$ cat config.mk
export PLATFORM = asap7
export DESIGN_NAME = eth_rx_framer_flat
export DESIGN_NICKNAME = d
export VERILOG_FILES = /design/src/rtl/eth_rx_framer_if.sv /design/src/rtl/eth_rx_framer.sv /design/src/flat_wrapper.sv
export SDC_FILE = /design/constraint.sdc
export NUM_CORES = 1
export LEC_CHECK = 0
export ABC_AREA = 1
export BUFFER_PORTS_ARGS = -buffer_cell BUFx4_ASAP7_75t_R
export CORE_MARGIN = 0.75
export CORE_UTILIZATION = 45
export CORNER = TC
export CTS_CLUSTER_SIZE = 28
export DETAILED_ROUTE_END_ITERATION = 6
export SLEW_MARGIN = 20
export SYNTH_ARGS = -nofsm -noshare
export SYNTH_HDL_FRONTEND = slang
export SYNTH_SLANG_ARGS = --single-unit
$ cat constraint.sdc
# times in ps, capacitances in fF
create_clock -name clk -period 725 [get_ports clk]
set_clock_uncertainty 20 [all_clocks]
set_input_delay 36.25 -clock clk [delete_from_list [all_inputs] [get_ports clk]]
set_output_delay 36.25 -clock clk [all_outputs]
set_load 0.5 [all_outputs]
$ cat src/rtl/eth_rx_framer_if.sv
// eth_rx_framer_if: byte-stream bundle around the rx framer.
//   rx_data/rx_dv/rx_er : GMII-style PHY byte stream into the framer.
//   m_*                 : payload stream out of the framer. The status bits
//                         are only meaningful on the m_eof beat.
// Modports: master = framer side (consumes rx_*, drives m_*),
//           slave  = environment side (drives rx_*, consumes m_*).
interface eth_rx_framer_if;
  logic [7:0] rx_data;
  logic       rx_dv;
  logic       rx_er;

  logic [7:0] m_data;
  logic       m_valid;
  logic       m_sof;
  logic       m_eof;
  logic       m_crc_err;
  logic       m_len_err;
  logic       m_phy_err;
  logic       m_good;
  logic       m_runt_drop;

  modport master (
    input  rx_data, rx_dv, rx_er,
    output m_data, m_valid, m_sof, m_eof, m_crc_err, m_len_err,
           m_phy_err, m_good, m_runt_drop
  );

  modport slave (
    output rx_data, rx_dv, rx_er,
    input  m_data, m_valid, m_sof, m_eof, m_crc_err, m_len_err,
           m_phy_err, m_good, m_runt_drop
  );
endinterface

$ cat src/rtl/eth_rx_framer.sv
// eth_rx_framer: receive-side framing stage.
// Strips preamble/SFD, checks CRC-32 residue, frame length and PHY error,
// and removes the 4-byte FCS with a 5-byte delay line so only payload bytes
// (dest addr .. data) reach the consumer. No backpressure.
// Ports:
//   clk   : clock, all logic on posedge
//   rst_n : synchronous active-low reset
//   bus   : eth_rx_framer_if.master (rx_* in, m_* out, all outputs registered)
module eth_rx_framer #(
  parameter int unsigned MIN_PREAMBLE = 1,
  parameter int unsigned MIN_LEN      = 64,
  parameter int unsigned MAX_LEN      = 1518
) (
  input  logic             clk,
  input  logic             rst_n,
  eth_rx_framer_if.master  bus
);

  typedef enum logic [1:0] {S_IDLE, S_PREAMBLE, S_DATA, S_DROP} state_t;

  localparam logic [31:0] CRC_POLY    = 32'hEDB88320;
  localparam logic [31:0] CRC_RESIDUE = 32'hDEBB20E3;
  localparam logic [11:0] MIN_LEN_C   = 12'(MIN_LEN);
  localparam logic [11:0] MAX_LEN_C   = 12'(MAX_LEN);

  function automatic logic [31:0] crc_byte(input logic [31:0] c, input logic [7:0] d);
    logic [31:0] r;
    r = c ^ {24'b0, d};
    for (int unsigned i = 0; i < 8; i++)
      r = r[0] ? ((r >> 1) ^ CRC_POLY) : (r >> 1);
    return r;
  endfunction

  state_t          state_q, state_d;
  logic [2:0]      pcnt_q, pcnt_d;
  logic [11:0]     bcnt_q, bcnt_d;
  logic [31:0]     crc_q, crc_d;
  logic [4:0][7:0] dly_q, dly_d;   // [0] newest, [4] oldest
  logic            phy_err_q, phy_err_d;

  logic [7:0] data_q, data_d;
  logic       valid_q, valid_d;
  logic       sof_q, sof_d;
  logic       eof_q, eof_d;
  logic       crc_err_q, crc_err_d;
  logic       len_err_q, len_err_d;
  logic       phy_q, phy_d;
  logic       good_q, good_d;
  logic       runt_q, runt_d;

  logic crc_bad, len_bad;
  assign crc_bad = (crc_q != CRC_RESIDUE);
  assign len_bad = (bcnt_q < MIN_LEN_C) || (bcnt_q > MAX_LEN_C);

  always_comb begin
    state_d   = state_q;
    pcnt_d    = pcnt_q;
    bcnt_d    = bcnt_q;
    crc_d     = crc_q;
    dly_d     = dly_q;
    phy_err_d = phy_err_q;
    data_d    = '0;
    valid_d   = 1'b0;
    sof_d     = 1'b0;
    eof_d     = 1'b0;
    crc_err_d = 1'b0;
    len_err_d = 1'b0;
    phy_d     = 1'b0;
    good_d    = 1'b0;
    runt_d    = 1'b0;

    case (state_q)
      S_IDLE: begin
        if (bus.rx_dv) begin
          if (bus.rx_data == 8'h55) begin
            state_d = S_PREAMBLE;
            pcnt_d  = 3'd1;
          end else begin
            state_d = S_DROP;
          end
        end
      end

      S_PREAMBLE: begin
        if (!bus.rx_dv) begin
          state_d = S_IDLE;
        end else if (bus.rx_data == 8'h55) begin
          if (pcnt_q != 3'd7) pcnt_d = pcnt_q + 3'd1;
        end else if ((bus.rx_data == 8'hD5) && (32'(pcnt_q) >= MIN_PREAMBLE)) begin
          state_d   = S_DATA;
          bcnt_d    = '0;
          crc_d     = '1;
          dly_d     = '0;
          phy_err_d = 1'b0;
        end else begin
          state_d = S_DROP;
        end
      end

      S_DATA: begin
        if (bus.rx_dv) begin
          if (bcnt_q != 12'hFFF) bcnt_d = bcnt_q + 12'd1;
          crc_d = crc_byte(crc_q, bus.rx_data);
          dly_d = {dly_q[3:0], bus.rx_data};
          if (bus.rx_er) phy_err_d = 1'b1;
          // Line is full once 5 bytes are held; the oldest is then payload.
          if (bcnt_q >= 12'd5) begin
            valid_d = 1'b1;
            data_d  = dly_q[4];
            sof_d   = (bcnt_q == 12'd5);
          end
        end else begin
          state_d = S_IDLE;
          // The 4 newest held bytes are the FCS; the oldest is the last payload byte.
          if (bcnt_q >= 12'd5) begin
            valid_d   = 1'b1;
            data_d    = dly_q[4];
            sof_d     = (bcnt_q == 12'd5);
            eof_d     = 1'b1;
            crc_err_d = crc_bad;
            len_err_d = len_bad;
            phy_d     = phy_err_q;
            good_d    = !(crc_bad || len_bad || phy_err_q);
          end else begin
            runt_d = 1'b1;
          end
        end
      end

      S_DROP: begin
        if (!bus.rx_dv) state_d = S_IDLE;
      end

      default: state_d = S_IDLE;
    endcase
  end

  always_ff @(posedge clk) begin
    if (!rst_n) begin
      state_q   <= S_IDLE;
      pcnt_q    <= '0;
      bcnt_q    <= '0;
      crc_q     <= '0;
      dly_q     <= '0;
      phy_err_q <= 1'b0;
      data_q    <= '0;
      valid_q   <= 1'b0;
      sof_q     <= 1'b0;
      eof_q     <= 1'b0;
      crc_err_q <= 1'b0;
      len_err_q <= 1'b0;
      phy_q     <= 1'b0;
      good_q    <= 1'b0;
      runt_q    <= 1'b0;
    end else begin
      state_q   <= state_d;
      pcnt_q    <= pcnt_d;
      bcnt_q    <= bcnt_d;
      crc_q     <= crc_d;
      dly_q     <= dly_d;
      phy_err_q <= phy_err_d;
      data_q    <= data_d;
      valid_q   <= valid_d;
      sof_q     <= sof_d;
      eof_q     <= eof_d;
      crc_err_q <= crc_err_d;
      len_err_q <= len_err_d;
      phy_q     <= phy_d;
      good_q    <= good_d;
      runt_q    <= runt_d;
    end
  end

  assign bus.m_data      = data_q;
  assign bus.m_valid     = valid_q;
  assign bus.m_sof       = sof_q;
  assign bus.m_eof       = eof_q;
  assign bus.m_crc_err   = crc_err_q;
  assign bus.m_len_err   = len_err_q;
  assign bus.m_phy_err   = phy_q;
  assign bus.m_good      = good_q;
  assign bus.m_runt_drop = runt_q;

endmodule
$ cat src/flat_wrapper.sv
// flat-port wrapper written by rule: the top's interface ports become plain ports
module eth_rx_framer_flat 
#(
  parameter int unsigned MIN_PREAMBLE = 1,
  parameter int unsigned MIN_LEN      = 64,
  parameter int unsigned MAX_LEN      = 1518
)
  (clk, rst_n, bus_rx_data, bus_rx_dv, bus_rx_er, bus_m_data, bus_m_valid, bus_m_sof, bus_m_eof, bus_m_crc_err, bus_m_len_err, bus_m_phy_err, bus_m_good, bus_m_runt_drop);
  eth_rx_framer_if bus_i ();
  input  logic clk;
  input  logic rst_n;
  input wire logic [$bits(bus_i.rx_data)-1:0] bus_rx_data;
  input wire logic [$bits(bus_i.rx_dv)-1:0] bus_rx_dv;
  input wire logic [$bits(bus_i.rx_er)-1:0] bus_rx_er;
  output wire logic [$bits(bus_i.m_data)-1:0] bus_m_data;
  output wire logic [$bits(bus_i.m_valid)-1:0] bus_m_valid;
  output wire logic [$bits(bus_i.m_sof)-1:0] bus_m_sof;
  output wire logic [$bits(bus_i.m_eof)-1:0] bus_m_eof;
  output wire logic [$bits(bus_i.m_crc_err)-1:0] bus_m_crc_err;
  output wire logic [$bits(bus_i.m_len_err)-1:0] bus_m_len_err;
  output wire logic [$bits(bus_i.m_phy_err)-1:0] bus_m_phy_err;
  output wire logic [$bits(bus_i.m_good)-1:0] bus_m_good;
  output wire logic [$bits(bus_i.m_runt_drop)-1:0] bus_m_runt_drop;
  assign bus_i.rx_data = bus_rx_data;
  assign bus_i.rx_dv = bus_rx_dv;
  assign bus_i.rx_er = bus_rx_er;
  assign bus_m_data = bus_i.m_data;
  assign bus_m_valid = bus_i.m_valid;
  assign bus_m_sof = bus_i.m_sof;
  assign bus_m_eof = bus_i.m_eof;
  assign bus_m_crc_err = bus_i.m_crc_err;
  assign bus_m_len_err = bus_i.m_len_err;
  assign bus_m_phy_err = bus_i.m_phy_err;
  assign bus_m_good = bus_i.m_good;
  assign bus_m_runt_drop = bus_i.m_runt_drop;
  eth_rx_framer #(.MIN_PREAMBLE(MIN_PREAMBLE), .MIN_LEN(MIN_LEN), .MAX_LEN(MAX_LEN)) u_core (.clk(clk), .rst_n(rst_n), .bus(bus_i));
endmodule
==> results.md, run 1 <==
- Setup repair after global routing left no endpoint under its margin.
- The clock latency at the later pin of the worst-skew pair is 71 ps.
- Among all flip-flop cells after synthesis, the most frequent one is DFFHQNx1_ASAP7_75t_R.
- The sequential area share after synthesis is 36.5%.
- The worst reg-to-reg path cell count is 9.
- The detailed router placed 5294 vias in this run.
- The maximum number of buffers from clock root to sink is 2.
- The maximum fanout along the worst path is 61.
- Along the worst hold path, the cell count comes to 4.
- The HPWL after detailed placement is 1030 microns.
- At the pin with the least slew margin, the transition time is 146 ps.
- The remaining global-route overflow is 0.
- The total leakage power is 0.0787 uW.
- In this run the tool buffered the top-level ports with 27 buffer cells.
- The worst vdd rail ir drop is 0.00128 V.
- Once placement finished, the instance area stood at 88.5 sq um.
- OpenSTA, run right after detailed placement, puts the worst setup slack at 300 ps.
- The endpoint required time on the critical path is 762 ps.
- Counting buffers and inverters, the worst setup path is 9 cells deep.
- Fill cells in the final layout number 930.
- The routability congestion estimate from global placement is 0.535.
- The minimum setup slack in the final design is 303 ps.
- The count of synthesis-stage warnings from yosys is 1.
- The number of placement rows is 50.
- The number of standard cells after synthesis is 653.
- Cells fill 50.0% of the core in the end.
- The iteration-0 DRC count of the detailed router is 81.
- The max-slew violation count is 0.
- The number of buffers and inverters on the critical path is 4.
- The number of antenna diodes in the final layout is 0.
- The synthesized cell area is 84.7 sq um.
- After clock tree synthesis, the clock-pin slew on the worst setup and hold paths is 37 ps.
- The count of different cell masters after synthesis is 34.
- For this run, the top clock speed supported by timing is 2370 MHz.
- The net count after synthesis is 665.
- The TritonCTS sink count is 106.
- The cell that appears most often on the critical path is INVx2_ASAP7_75t_R.
- The wire length per cell is 1.85 microns.
- The cell type of the slowest stage on the worst timing path is BUFx3_ASAP7_75t_R.
- Once detail routing completed, the nets flagged for antenna violations numbered 0.
- The final critical-path share of the clock period is 58.2%.
- The floorplan step defined a core boundary enclosing 184 sq um.
- The number of buffers created by CTS is 9.
- The initial standard-cell utilization of the core is 45.9%.
- Setup violations remaining at the end of the flow were counted as 0.
- The vertical die dimension is 15.2 microns.
- The number of storage elements in the synthesis netlist is 106.
- The via count of the first global-routing pass is 5027.
- The tool flagged a number of max-cap violations equal to 0.
- The flow ran to the end, and the final reports show no timing, DRC or antenna violations.
- The share of flip-flops with an asynchronous set or reset after synthesis is 0%.
- The CTS root buffer is BUFx4_ASAP7_75t_R.
- The overall routed net length is 1450 microns.
- The nature of the critical path startpoint is a register.
- For the finished layout, the period the worst path requires is 422 ps.
- The longest individual stage delay on the worst path is 69 ps.
- The count of non-filler cells in the finished layout is 785.
- The critical path goes through INVx2, NOR2x2, NAND2x2, INVx2, AOI21x1, BUFx3, INVx2, OAI22x1, AND2x2.
- The total non-filler cell area in the finished layout is 92.1 sq um.
- In this run the power density over the cells is 4150 nW/um^2.
- The summed negative setup slack over all endpoints is 0 ps.
- Data arrives at the worst endpoint at 459 ps.
- Gates resized during post-CTS repair numbered 0.
- The total die area is 232 sq um.
- The average cell area after synthesis is 0.130 sq um.
- The first TritonRoute pass finished after 4 iterations.
- TritonCTS built the clock tree.
- The total routing resource utilization after global routing is 8.02%.
- The path type of the worst min-delay path is in2reg.
- The worst setup path is captured at a register.
- The net count reported at finish is 692.
- The area growth from synthesis to layout is 8.76%.
- Measured along the x axis, the die boundary spans 15.2 microns.
- The largest net degree at the start of global routing is 62.
- The number of failing hold endpoints at the final stage is 0.
- For this run, design rule violations remaining after detail routing come to 0.
- The number of placed instances, taps included, is 757.
- The H-tree was split into 3 levels.
- The worst pin sits at a relative slew slack of 54.5%.
- Using the TritonRoute via totals, the vias-per-cell ratio works out to 6.74.
- Cells with a size suffix above 1 make up 32.0% of the layout.
- The kind of cell with the highest combined delay along the critical path is buffers and inverters.
- By startpoint and endpoint, the worst setup path is classified as reg2reg.
- The first-pass GRT wire length is 2380 microns.
- The number of I/O pins is 28.
[state kept, by name, indices dropped and copies added, names as in the netlist, 2 cells and up]
signal,cells
u_core.state_q,2
u_core.bus.m_data,8
u_core.crc_q,32
u_core.pcnt_q,3
u_core.dly_q,40
u_core.bcnt_q,12
[logic make-up (layout without fill, tap and decap cells)]
kind of cell / after synthesis / in the layout / share of synthesized area, %
buffers and inverters: 138 / 170 / 8.49
and+or+nand+nor: 180 / 180 / 20.5
DFF: 106 / 106 / 36.5
xor gates and xnor gates: 56 / 56 / 10.6
AOI/OAI and AO/OA: 173 / 173 / 23.9
[per-stage QoR]
stage | total power, uW | hold slack, ps
floorplan | 273 | 25.4
detailed placement | 283 | 44.0
global placement | 282 | 43.5
CTS | 385 | 1.33
finish | 382 | 5.81
global route | 394 | 2.31
[cells in the mapped netlist (3+ instances only)]
library cell,instances,area share (%)
AO22x1_ASAP7_75t_R,36,5.6
NAND2x1_ASAP7_75t_R,34,3.5
NAND2x2_ASAP7_75t_R,3,0.52
OAI21x1_ASAP7_75t_R,19,2.6
INVx1_ASAP7_75t_R,105,5.4
OA21x2_ASAP7_75t_R,30,3.6
NAND3x1_ASAP7_75t_R,8,1.5
BUFx3_ASAP7_75t_R,3,0.31
NOR2x1_ASAP7_75t_R,31,3.2
AOI21x1_ASAP7_75t_R,37,5.1
AND2x2_ASAP7_75t_R,57,5.9
AND4x1_ASAP7_75t_R,9,1.1
INVx2_ASAP7_75t_R,5,0.34
DFFHQNx1_ASAP7_75t_R,106,36
OA211x2_ASAP7_75t_R,3,0.41
XOR2x2_ASAP7_75t_R,46,8.7
OAI22x1_ASAP7_75t_R,4,0.69
OR4x1_ASAP7_75t_R,3,0.36
BUFx2_ASAP7_75t_R,20,1.7
OR3x1_ASAP7_75t_R,10,1.0
NOR2x2_ASAP7_75t_R,6,1.0
NOR3x1_ASAP7_75t_R,3,0.57
AO21x1_ASAP7_75t_R,34,3.5
XNOR2x2_ASAP7_75t_R,8,1.5
AOI221x1_ASAP7_75t_R,9,2.2
AND3x1_ASAP7_75t_R,13,1.3
[layout make-up]
type,instances,area (sq um),share of cell area [%]
timing repair buffer,43,3.98,4.32
inverter,111,4.96,5.38
clock inverter,7,1.84,1.99
tap,100,2.92,3.17
multi-input combinational,409,46.6,50.6
sequential,106,30.9,33.5
clock buffer,9,0.919,0.997
[worst min-delay path, cell delays in order]
cell and delay, ps:
BUFx2_ASAP7_75t_R 13, BUFx4_ASAP7_75t_R 24, INVx1_ASAP7_75t_R 18, AND3x1_ASAP7_75t_R 22
[path summary, 6_finish.rpt]
kind | start | end | slack (ps)
hold reg to reg | u_core.dly_q[34] | u_core.bus.m_data[2] | 42
hold / removal | bus_rx_dv | u_core.bus.m_len_err | 6
setup / recovery | u_core.state_q[0] | u_core.dly_q[39] | 303
setup reg to reg | u_core.state_q[0] | u_core.dly_q[39] | 303
[cell usage in the layout, fill, tap and decap left out, types with 10 or more instances in the layout]
| master | instances |
|---|---|
| AND2x2_ASAP7_75t_R | 57 |
| AND3x1_ASAP7_75t_R | 13 |
| AO21x1_ASAP7_75t_R | 34 |
| AO22x1_ASAP7_75t_R | 36 |
| AOI21x1_ASAP7_75t_R | 37 |
| BUFx2_ASAP7_75t_R | 12 |
| BUFx4_ASAP7_75t_R | 36 |
| DFFHQNx1_ASAP7_75t_R | 106 |
| INVx1_ASAP7_75t_R | 105 |
| NAND2x1_ASAP7_75t_R | 34 |
| NOR2x1_ASAP7_75t_R | 31 |
| OA21x2_ASAP7_75t_R | 30 |
| OAI21x1_ASAP7_75t_R | 19 |
| OR3x1_ASAP7_75t_R | 10 |
| XOR2x2_ASAP7_75t_R | 46 |
[metal layers]
metal / part of all wire (%) / routed length (microns) / vias up / track usage (%)
M1: - / - / 2173 / -
M2: 42 / 608 / 2927 / 18.1
M3: 51 / 746 / 171 / 17.1
M4: 5.1 / 74 / 23 / 1.50
M5: 1.6 / 23 / 0 / 1.96
M6: 0 / 0 / 0 / 0
M7: 0 / 0 / - / 0
[power by group]
part           internal [uW]  switching [uW]
registers                177            3.91
logic                   43.3            52.1
clock network           32.6            73.7
total                    253             130
[repair_timing]
action | 4_1_cts | 5_1_grt
setup buffers | 0 | 0
hold endpoints to repair | 13 | 1
hold buffers | 11 | 1
Power figures use the tool's default switching activity.
==> run 2, diff against run 1 <==
ABC_AREA = 0   (was 1)
clock period = 440 ps   (was 725 ps; I/O delays follow)
==> run 2 against run 1 <==
Total power rose by 66%. Worst setup slack lost 230 ps. Critical path type unchanged. Wire length down 13%. Sequential share of layout area grew 4.3 points. Die area decreased by 11%. Register-to-register slack got worse by 230 ps.
==> results.md, run 2 <==
- The run finished with clean final reports.
- The number of design rule violations left after detail routing is 0 (unchanged).
- Sorting the synthesized cells by area gives the leading types as DFFHQNx1_ASAP7_75t_R (42%), XNOR2x2_ASAP7_75t_R (11%), OAI22x1_ASAP7_75t_R (7.3%).
- The number of placement rows is 47 (-6.0%).
- The maximum number of buffers from clock root to sink was 2 (unchanged).
- Leaving out fill and tap cells, the most frequent cells in the layout are DFFHQNx1_ASAP7_75t_R (106), XNOR2x2_ASAP7_75t_R (53), INVx1_ASAP7_75t_R (52).
- The horizontal die dimension is 14.3 microns (-5.8%).
- The upper clock frequency limit is 2700 MHz (+14%).
- The headroom to the max-slew limit is 52.7% (-1.8 points).
- The ratio of routed vias to standard cells is 6.98 (+3.4%).
- The total die area came to 205 sq um (-11%).
- The number of filler instances in the final layout is 834 (-10%).
- The worst reg-to-reg path cell count is 6 (-3).
- The first-pass GRT wire length is 2030 microns (-15%).
- The number of standard cells after synthesis was 496 (-24%).
- The H-tree depth is 3 (unchanged).
- The iteration-0 DRC count of the detailed router is 83 (+2.5%).
- By instance count, the leading cell after synthesis is DFFHQNx1_ASAP7_75t_R.
- The wire length per cell is 2.02 microns (+8.9%).
- The total leakage power is 0.0699 uW (-11%).
- The worst vdd rail ir drop is 0.00194 V (+51%).
- The max-slew violation count is 0 (unchanged).
- The number of I/O pins is 28 (unchanged).
- The worst hold slack was 2.62 ps (-3.19 ps).
- The largest net degree at the start of global routing was 57 (-8.1%).
- The register with the most flip-flops in the final layout is u_core.dly_q.
- The worst-margin pin slew is 151 ps (+5.71 ps).
- The initial standard-cell utilization of the core came to 45.7% (-0.28 points).
- The area growth from synthesis to final layout is 10.1%.
- The clock latency at the later pin of the worst-skew pair is 68 ps (-3 ps).
- The total routing resource utilization after global routing came to 7.72% (-0.30 points).
- The number of buffers created by CTS came to 9 (unchanged).
- The TritonCTS sink count came to 106 (unchanged).
- The summed negative setup slack over all endpoints is 0 ps (unchanged).
- The vertical die dimension is 14.3 microns (-5.8%).
- The HPWL after detailed placement is 869 microns (-16%).
- The most common cell after layout, fill and taps aside is DFFHQNx1_ASAP7_75t_R.
- Setup repair after global routing left no endpoint under its margin.
- The count of instances resized after the clock tree is built is 0 (unchanged).
- The worst setup path is captured at a register.
- The flip-flop count of the largest register, all copies and words added is 40 (unchanged).
- The longest individual stage delay on the worst path is 79 ps (+9 ps).
- The power density relative to cell area is 7780 nW/um^2 (+87%).
- The average cell area after synthesis is 0.149 sq um (+15%).
- The cell seen most often among critical-path stages is AO32x1_ASAP7_75t_R.
- The setup slack on the worst flop-to-flop path was 70 ps (-233 ps).
- In this run the critical register-to-register path is launched from u_core.state_q[0].
- In the synthesized netlist, the cells that appear most often are DFFHQNx1_ASAP7_75t_R (106), XNOR2x2_ASAP7_75t_R (53), INVx1_ASAP7_75t_R (52).
- The commonest register cell after synthesis is DFFHQNx1_ASAP7_75t_R.
- The number of antenna cells inserted is 0 (unchanged).
- The count of cells along the worst hold path is 5 (+1).
- The number of buffer and inverter stages on the critical path is 1 (-3).
- The core box area was 162 sq um (-12%).
- In the final layout, the registers with the most flip-flops are u_core.dly_q: 40 flops, u_core.crc_q: 32 flops, u_core.bcnt_q: 12 flops.
- The tree is rooted in a BUFx4_ASAP7_75t_R.
- The overall routed net length is 1270 microns (-13%).
- The routability congestion estimate from global placement is 0.518 (-3.2%).
- The via count of the first global-routing pass is 4059 (-19%).
- The shortest period the worst path allows is 370 ps (-52.2 ps).
- The data arrival time of the critical path is 406 ps (-53 ps).
- The number of endpoints failing setup at the final stage is 0 (unchanged).
- The net count after synthesis is 508 (-24%).
- The cell type of the slowest stage on the worst timing path is NAND2x1_ASAP7_75t_R.
- The clock-pin slew of the registers on the worst-case setup and hold paths came to 31 ps (-6 ps).
- The endpoint required time on the critical path is 476 ps (-286 ps).
- The share of flip-flops with an asynchronous set or reset after synthesis is 0% (unchanged).
- Among cell families on the critical path, the largest total delay comes from compound AO/OA/AOI/OAI gates.
- The detailed-routing iteration count for the pre-antenna-repair pass is 2 (-2).
- The net count reported at finish came to 544 (-21%).
- The remaining global-route overflow is 0 (unchanged).
- The post-synthesis cell type with the largest combined area is DFFHQNx1_ASAP7_75t_R.
- The synthesized cell area is 74.1 sq um (-12%).
- The signal on the critical path passes through INVx1, OA211x2, AO32x1, NAND2x1, AO32x1, AND2x2.
- The count of vias placed by the detailed router is 4395 (-17%).
- The number of input and output port buffers inserted was 27 (unchanged).
- The worst setup path category is reg2reg.
- The nature of the critical path startpoint is a register.
- The count of synthesis-stage warnings from yosys is 1 (unchanged).
- TritonCTS built the clock tree.
- The top-area cell type share of the netlist area was 41.7% (+5.2 points).
- The worst-case hold path end point is u_core.dly_q[1].
- The number of failing hold endpoints at the final stage was 0 (unchanged).
- The fraction of final layout cells with drive strength greater than 1 is 39.7% (+7.8 points).
- The maximum fanout along the worst path is 18 (-70%).
- The number of storage elements in the synthesis netlist is 106 (unchanged).
- The count of different cell masters after synthesis is 28 (-18%).
- The number of max-cap violations came to 0 (unchanged).
- The capture point of the worst reg-to-reg path is u_core.dly_q[6].
- The worst hold path begins at bus_rx_data[1].
- The final critical-path share of the clock period is 84.1% (+26 points).
- The sequential area share after synthesis is 41.7% (+5.2 points).
- The count of nets left with antenna violations after detail routing came to 0 (unchanged).
- The path type of the worst min-delay path is in2reg.
- The end-of-flow core utilization is 50.3% (+0.31 points).
-- run 2: cell count changes after synthesis, moves of 11 or more --
cell                  change
AO21x1_ASAP7_75t_R       -23
AO22x1_ASAP7_75t_R       -36
AOI21x1_ASAP7_75t_R      -36
AOI221x1_ASAP7_75t_R     +16
INVx1_ASAP7_75t_R        -53
NAND2x1_ASAP7_75t_R      -20
NOR2x1_ASAP7_75t_R       -17
OA21x2_ASAP7_75t_R       -17
OAI21x1_ASAP7_75t_R      -13
OAI22x1_ASAP7_75t_R      +33
OR4x1_ASAP7_75t_R        +11
XNOR2x2_ASAP7_75t_R      +45
XOR2x2_ASAP7_75t_R       -31
-- run 2: tightest hold or removal path, delay by kind of cell --
family / cells / cell delay, ps
AOI/OAI and AO/OA: 1 / 11
buffers and inverters: 3 / 55
and+or+nand+nor: 1 / 19
-- run 2: area by class of cell --
class                   count  area, sq um  share of cell area (%)
multi-input cells         307         38.7                    47.3
flip-flops and latches    106         30.9                    37.9
repair buffers             56         5.04                    6.18
well taps                  94         2.74                    3.36
inverters                  52         2.27                    2.79
clock buffers              12         1.68                    2.05
clock inverters             3        0.335                   0.411
-- run 2: logic make-up (layout without fill, tap and decap cells) --
logic type      count (synthesis)  in the layout  synth area share, %
xor+xnor                       73             73                 15.9
buf+inv                        83            123                 6.18
simple gates                  127            127                 15.6
flops                         106            106                 41.7
compound gates                107            107                 20.6
-- run 2: layer usage --
metal / global-route usage, % / wire (microns) / vias to the layer above / share of wire [%]
M7: 0 / 0 / - / 0
M6: 0 / 0 / 0 / 0
M5: 2.18 / 20 / 0 / 1.6
M4: 1.74 / 67 / 18 / 5.3
M3: 14.5 / 602 / 142 / 47
M2: 19.3 / 581 / 2468 / 46
M1: - / - / 1767 / -
-- run 2: repair_timing --
action	CTS	global route
setup buffers	0	0
endpoints found under the hold margin	20	0
hold buffers	21	0
-- run 2: through the flow --
stage	setup slack (ps)	std cells	area, sq um	power [uW]
2_1_floorplan	111	496	74.1	451
3_3_place_gp	80.9	594	78.1	466
3_5_place_dp	72.4	594	78.1	467
4_1_cts	70.6	630	81.6	638
5_1_grt	53.2	630	81.6	653
6_report	70.0	630	81.6	635
-- run 2: worst max path at each step --
stage,startpoint,endpoint,slack [ps],cells after the start
2_1_floorplan,u_core.state_q[0],u_core.dly_q[7],111,8
3_3_place_gp,u_core.state_q[0],u_core.dly_q[4],81,6
3_5_place_dp,u_core.state_q[0],u_core.dly_q[6],72,6
4_1_cts,u_core.state_q[0],u_core.dly_q[6],71,6
5_1_grt,u_core.state_q[0],u_core.dly_q[6],53,6
6_report,u_core.state_q[0],u_core.dly_q[6],70,6
-- run 2: report_power, final --
group / total (uW) / switching [uW] / leakage [uW] / internal (uW)
clock network: 178 / 100 / 0.00267 / 78.1
logic: 158 / 67.3 / 0.0439 / 90.8
registers: 298 / 6.85 / 0.0233 / 292
==> run 3, diff against run 2 <==
PLACE_DENSITY = 0.66   (was not set)
clock period = 340 ps   (was 440 ps; I/O delays follow)
==> run 3 against run 2 <==
Non-clock buffer count up 23. Utilization up 2.1 points. Count of clock-buffer cells in the layout up 3. Register-to-register slack worse by 63 ps. Die area unchanged. Final area up 4.2%. Hold slack better by 2.1 ps. Sequential share of layout area down 1.5 points. Total power up 42%. Via count up 4.0%. Critical path type unchanged. Critical endpoint is now u_core.crc_q[20]. Largest cell class unchanged. Highest routed layer unchanged.
==> results.md, run 3 (synthesis results as in run 2) <==
- The TritonCTS sink count is 106 (unchanged).
- The count of instances resized after the clock tree is built was 0 (unchanged).
- The total leakage power is 0.0760 uW (+8.8%).
- The worst hold path begins at rst_n.
- The horizontal die dimension is 14.3 microns (unchanged).
- The count of vias placed by the detailed router was 4570 (+4.0%).
- The endpoint required time on the critical path is 372 ps (-103 ps).
- The number of failing hold endpoints at the final stage is 0 (unchanged).
- The number of placement rows is 47 (unchanged).
- The startpoint of the lowest-slack register-to-register path is u_core.crc_q[0].
- The setup slack on the worst flop-to-flop path is 7 ps (-63 ps).
- The M4 routed wirelength is 86 microns (+28%).
- The clock-pin slew of the registers on the worst-case setup and hold paths is 33 ps (+2 ps).
- The initial standard-cell utilization of the core is 45.7% (unchanged).
- TritonCTS built the clock tree.
- The net count reported at finish is 567 (+4.2%).
- The number of filler instances in the final layout came to 777 (-6.8%).
- The power consumption is 899 uW (+42%).
- The number of input and output port buffers inserted is 27 (unchanged).
- The worst-margin pin slew was 133 ps (-18.6 ps).
- The worst vdd rail ir drop was 0.00275 V (+42%).
- The maximum number of buffers from clock root to sink is 2 (unchanged).
- The total routing resource utilization after global routing is 7.75% (+0.026 points).
- The routed length on M3 is 630 microns (+4.7%).
- The largest registers in the layout are u_core.dly_q: 40 flops, u_core.crc_q: 32 flops, u_core.bcnt_q: 12 flops.
- The number of antenna cells inserted is 0 (unchanged).
- The flow ran to the end, and the final reports show no timing, DRC or antenna violations.
- The capturing element type of the critical path is a register.
- The number of endpoints failing setup at the final stage is 0 (unchanged).
- The remaining global-route overflow was 0 (unchanged).
- The fraction of final layout cells with drive strength greater than 1 is 42.3% (+2.6 points).
- The root buffer cell chosen for the clock tree is BUFx4_ASAP7_75t_R.
- The summed negative setup slack over all endpoints is 0 ps (unchanged).
- The worst reg-to-reg path cell count is 7 (+1).
- The number of design rule violations left after detail routing is 0 (unchanged).
- The data arrival time of the critical path is 366 ps (-40 ps).
- In this run the critical register-to-register path is captured at u_core.crc_q[20].
- The upper clock frequency limit was 3000 MHz (+11%).
- The power density relative to cell area was 10600 nW/um^2 (+36%).
- The shortest period the worst path allows was 333 ps (-36.6 ps).
- The routability congestion estimate from global placement is 0.531 (+2.7%).
- The detailed-routing iteration count for the pre-antenna-repair pass is 2 (unchanged).
- The H-tree depth is 3 (unchanged).
- The iteration-0 DRC count of the detailed router is 134 (+61%).
- The number of buffers created by CTS was 9 (unchanged).
- The worst setup path is launched from a register.
- The overall routed net length was 1280 microns (+0.55%).
- More flip-flops sit in one register than any other, and that register is u_core.dly_q.
- The number of max-cap violations came to 0 (unchanged).
- The M2 wire length is 535 microns (-7.9%).
- The count of nets left with antenna violations after detail routing is 0 (unchanged).
- The max-slew violation count is 0 (unchanged).
- Leaving out fill and tap cells, the most frequent cells in the layout are DFFHQNx1_ASAP7_75t_R (106), XNOR2x2_ASAP7_75t_R (53), INVx1_ASAP7_75t_R (52).
- The wire length per cell came to 1.95 microns (-3.1%).
- The worst setup path category is reg2reg.
- The largest net degree at the start of global routing is 56 (-1.8%).
- The number of I/O pins is 28 (unchanged).
- The ratio of routed vias to standard cells is 6.99 (+0.17%).
- The worst-case hold path end point is u_core.bcnt_q[1].
- The HPWL after detailed placement was 890 microns (+2.4%).
- The clock latency at the later pin of the worst-skew pair is 69 ps (about the same).
- The first-pass GRT wire length was 2080 microns (+2.1%).
- Setup repair after global routing left no endpoint under its margin.
- The area growth from synthesis to layout is 14.7%.
- The count of cells along the worst hold path is 4 (-1).
- The via count of the first global-routing pass is 4200 (+3.5%).
- The vertical die dimension came to 14.3 microns (unchanged).
- The headroom to the max-slew limit was 58.5% (+5.8 points).
- The most common cell after layout, fill and taps aside is DFFHQNx1_ASAP7_75t_R.
- The final critical-path share of the clock period came to 98.0% (+14 points).
- The total die area was 205 sq um (unchanged).
- The maximum fanout along the worst path came to 5 (-13).
- The flip-flop count of the largest register, all copies and words added is 40 (unchanged).
- The core box area was 162 sq um (unchanged).
- The path type of the worst min-delay path is in2reg.
[run 3: changes by cell type in the layout (fill, tap and decap cells not counted)]
cell / before / now
BUFx6f_ASAP7_75t_R: 1 / 6
BUFx24_ASAP7_75t_R: 1 / 4
BUFx2_ASAP7_75t_R: 21 / 23
BUFx10_ASAP7_75t_R: 1 / 0
INVx5_ASAP7_75t_R: 1 / 0
INVx6_ASAP7_75t_R: 2 / 0
BUFx3_ASAP7_75t_R: 7 / 25
BUFx4f_ASAP7_75t_R: 1 / 0
CKINVDCx5p33_ASAP7_75t_R: 0 / 1
[run 3: cell type report]
| cell class | instances | area, sq um | share of cell area (%) |
|---|---|---|---|
| Multi-Input combinational cell | 307 | 38.7 | 45.4 |
| Sequential cell | 106 | 30.9 | 36.3 |
| Timing Repair Buffer | 79 | 7.35 | 8.64 |
| Clock buffer | 15 | 2.81 | 3.31 |
| Tap cell | 94 | 2.74 | 3.22 |
| Inverter | 52 | 2.27 | 2.67 |
| Clock inverter | 1 | 0.321 | 0.377 |
[run 3: where the power goes]
group / internal [uW] / total [uW] / switching [uW] / leakage [uW]
registers: 377 / 386 / 8.11 / 0.0233
logic: 125 / 215 / 90.1 / 0.0485
clock network: 172 / 299 / 126 / 0.00422
[run 3: critical path, stage by stage, from the launching register on]
cell and delay, ps:
DFFHQNx1_ASAP7_75t_R 66, XNOR2x2_ASAP7_75t_R 44, XNOR2x2_ASAP7_75t_R 48, XOR2x1_ASAP7_75t_R 32, XOR2x1_ASAP7_75t_R 31, XNOR2x1_ASAP7_75t_R 30, XOR2x1_ASAP7_75t_R 29, AOI221x1_ASAP7_75t_R 16
[run 3: through the flow]
stage / worst slack (ps) / hold slack, ps / std cells / util, % / cell area, sq um
floorplan: 10.8 / 10.1 / 496 / - / 74.1
global placement: 19.6 / 34.2 / 616 / 49.4 / 80.3
detailed placement: 12.6 / 35.7 / 616 / 49.4 / 80.3
CTS: 3.21 / 0.180 / 652 / 52.3 / 84.9
global route: 0.289 / 2.38 / 654 / 52.4 / 85.1
finish: 6.63 / 4.74 / 654 / 52.4 / 85.1
[run 3: worst max-delay path by stage]
stage,end,slack [ps],start
floorplan,u_core.dly_q[7],11,u_core.state_q[0]
global placement,u_core.crc_q[20],20,u_core.crc_q[0]
detailed placement,u_core.crc_q[20],13,u_core.crc_q[0]
CTS,u_core.crc_q[20],3,u_core.crc_q[0]
global route,u_core.crc_q[20],0.3,u_core.crc_q[0]
finish,u_core.crc_q[20],7,u_core.crc_q[0]
[run 3: repair_timing]
| action | 4_1_cts | 5_1_grt |
|---|---|---|
| endpoints found under the hold margin | 18 | 2 |
| hold buffers | 20 | 1 |
| setup endpoints to repair | 0 | 2 |
| setup buffers | 0 | 1 |
[run 3: per-layer routing]
| metal | vias up | global-route usage, % | share of wire [%] |
|---|---|---|---|
| M7 | - | 0 | 0 |
| M4 | 26 | 1.83 | 6.7 |
| M1 | 1812 | - | - |
| M5 | 0 | 2.30 | 1.9 |
| M3 | 206 | 15.6 | 49 |
| M2 | 2526 | 17.9 | 42 |
| M6 | 0 | 0 | 0 |
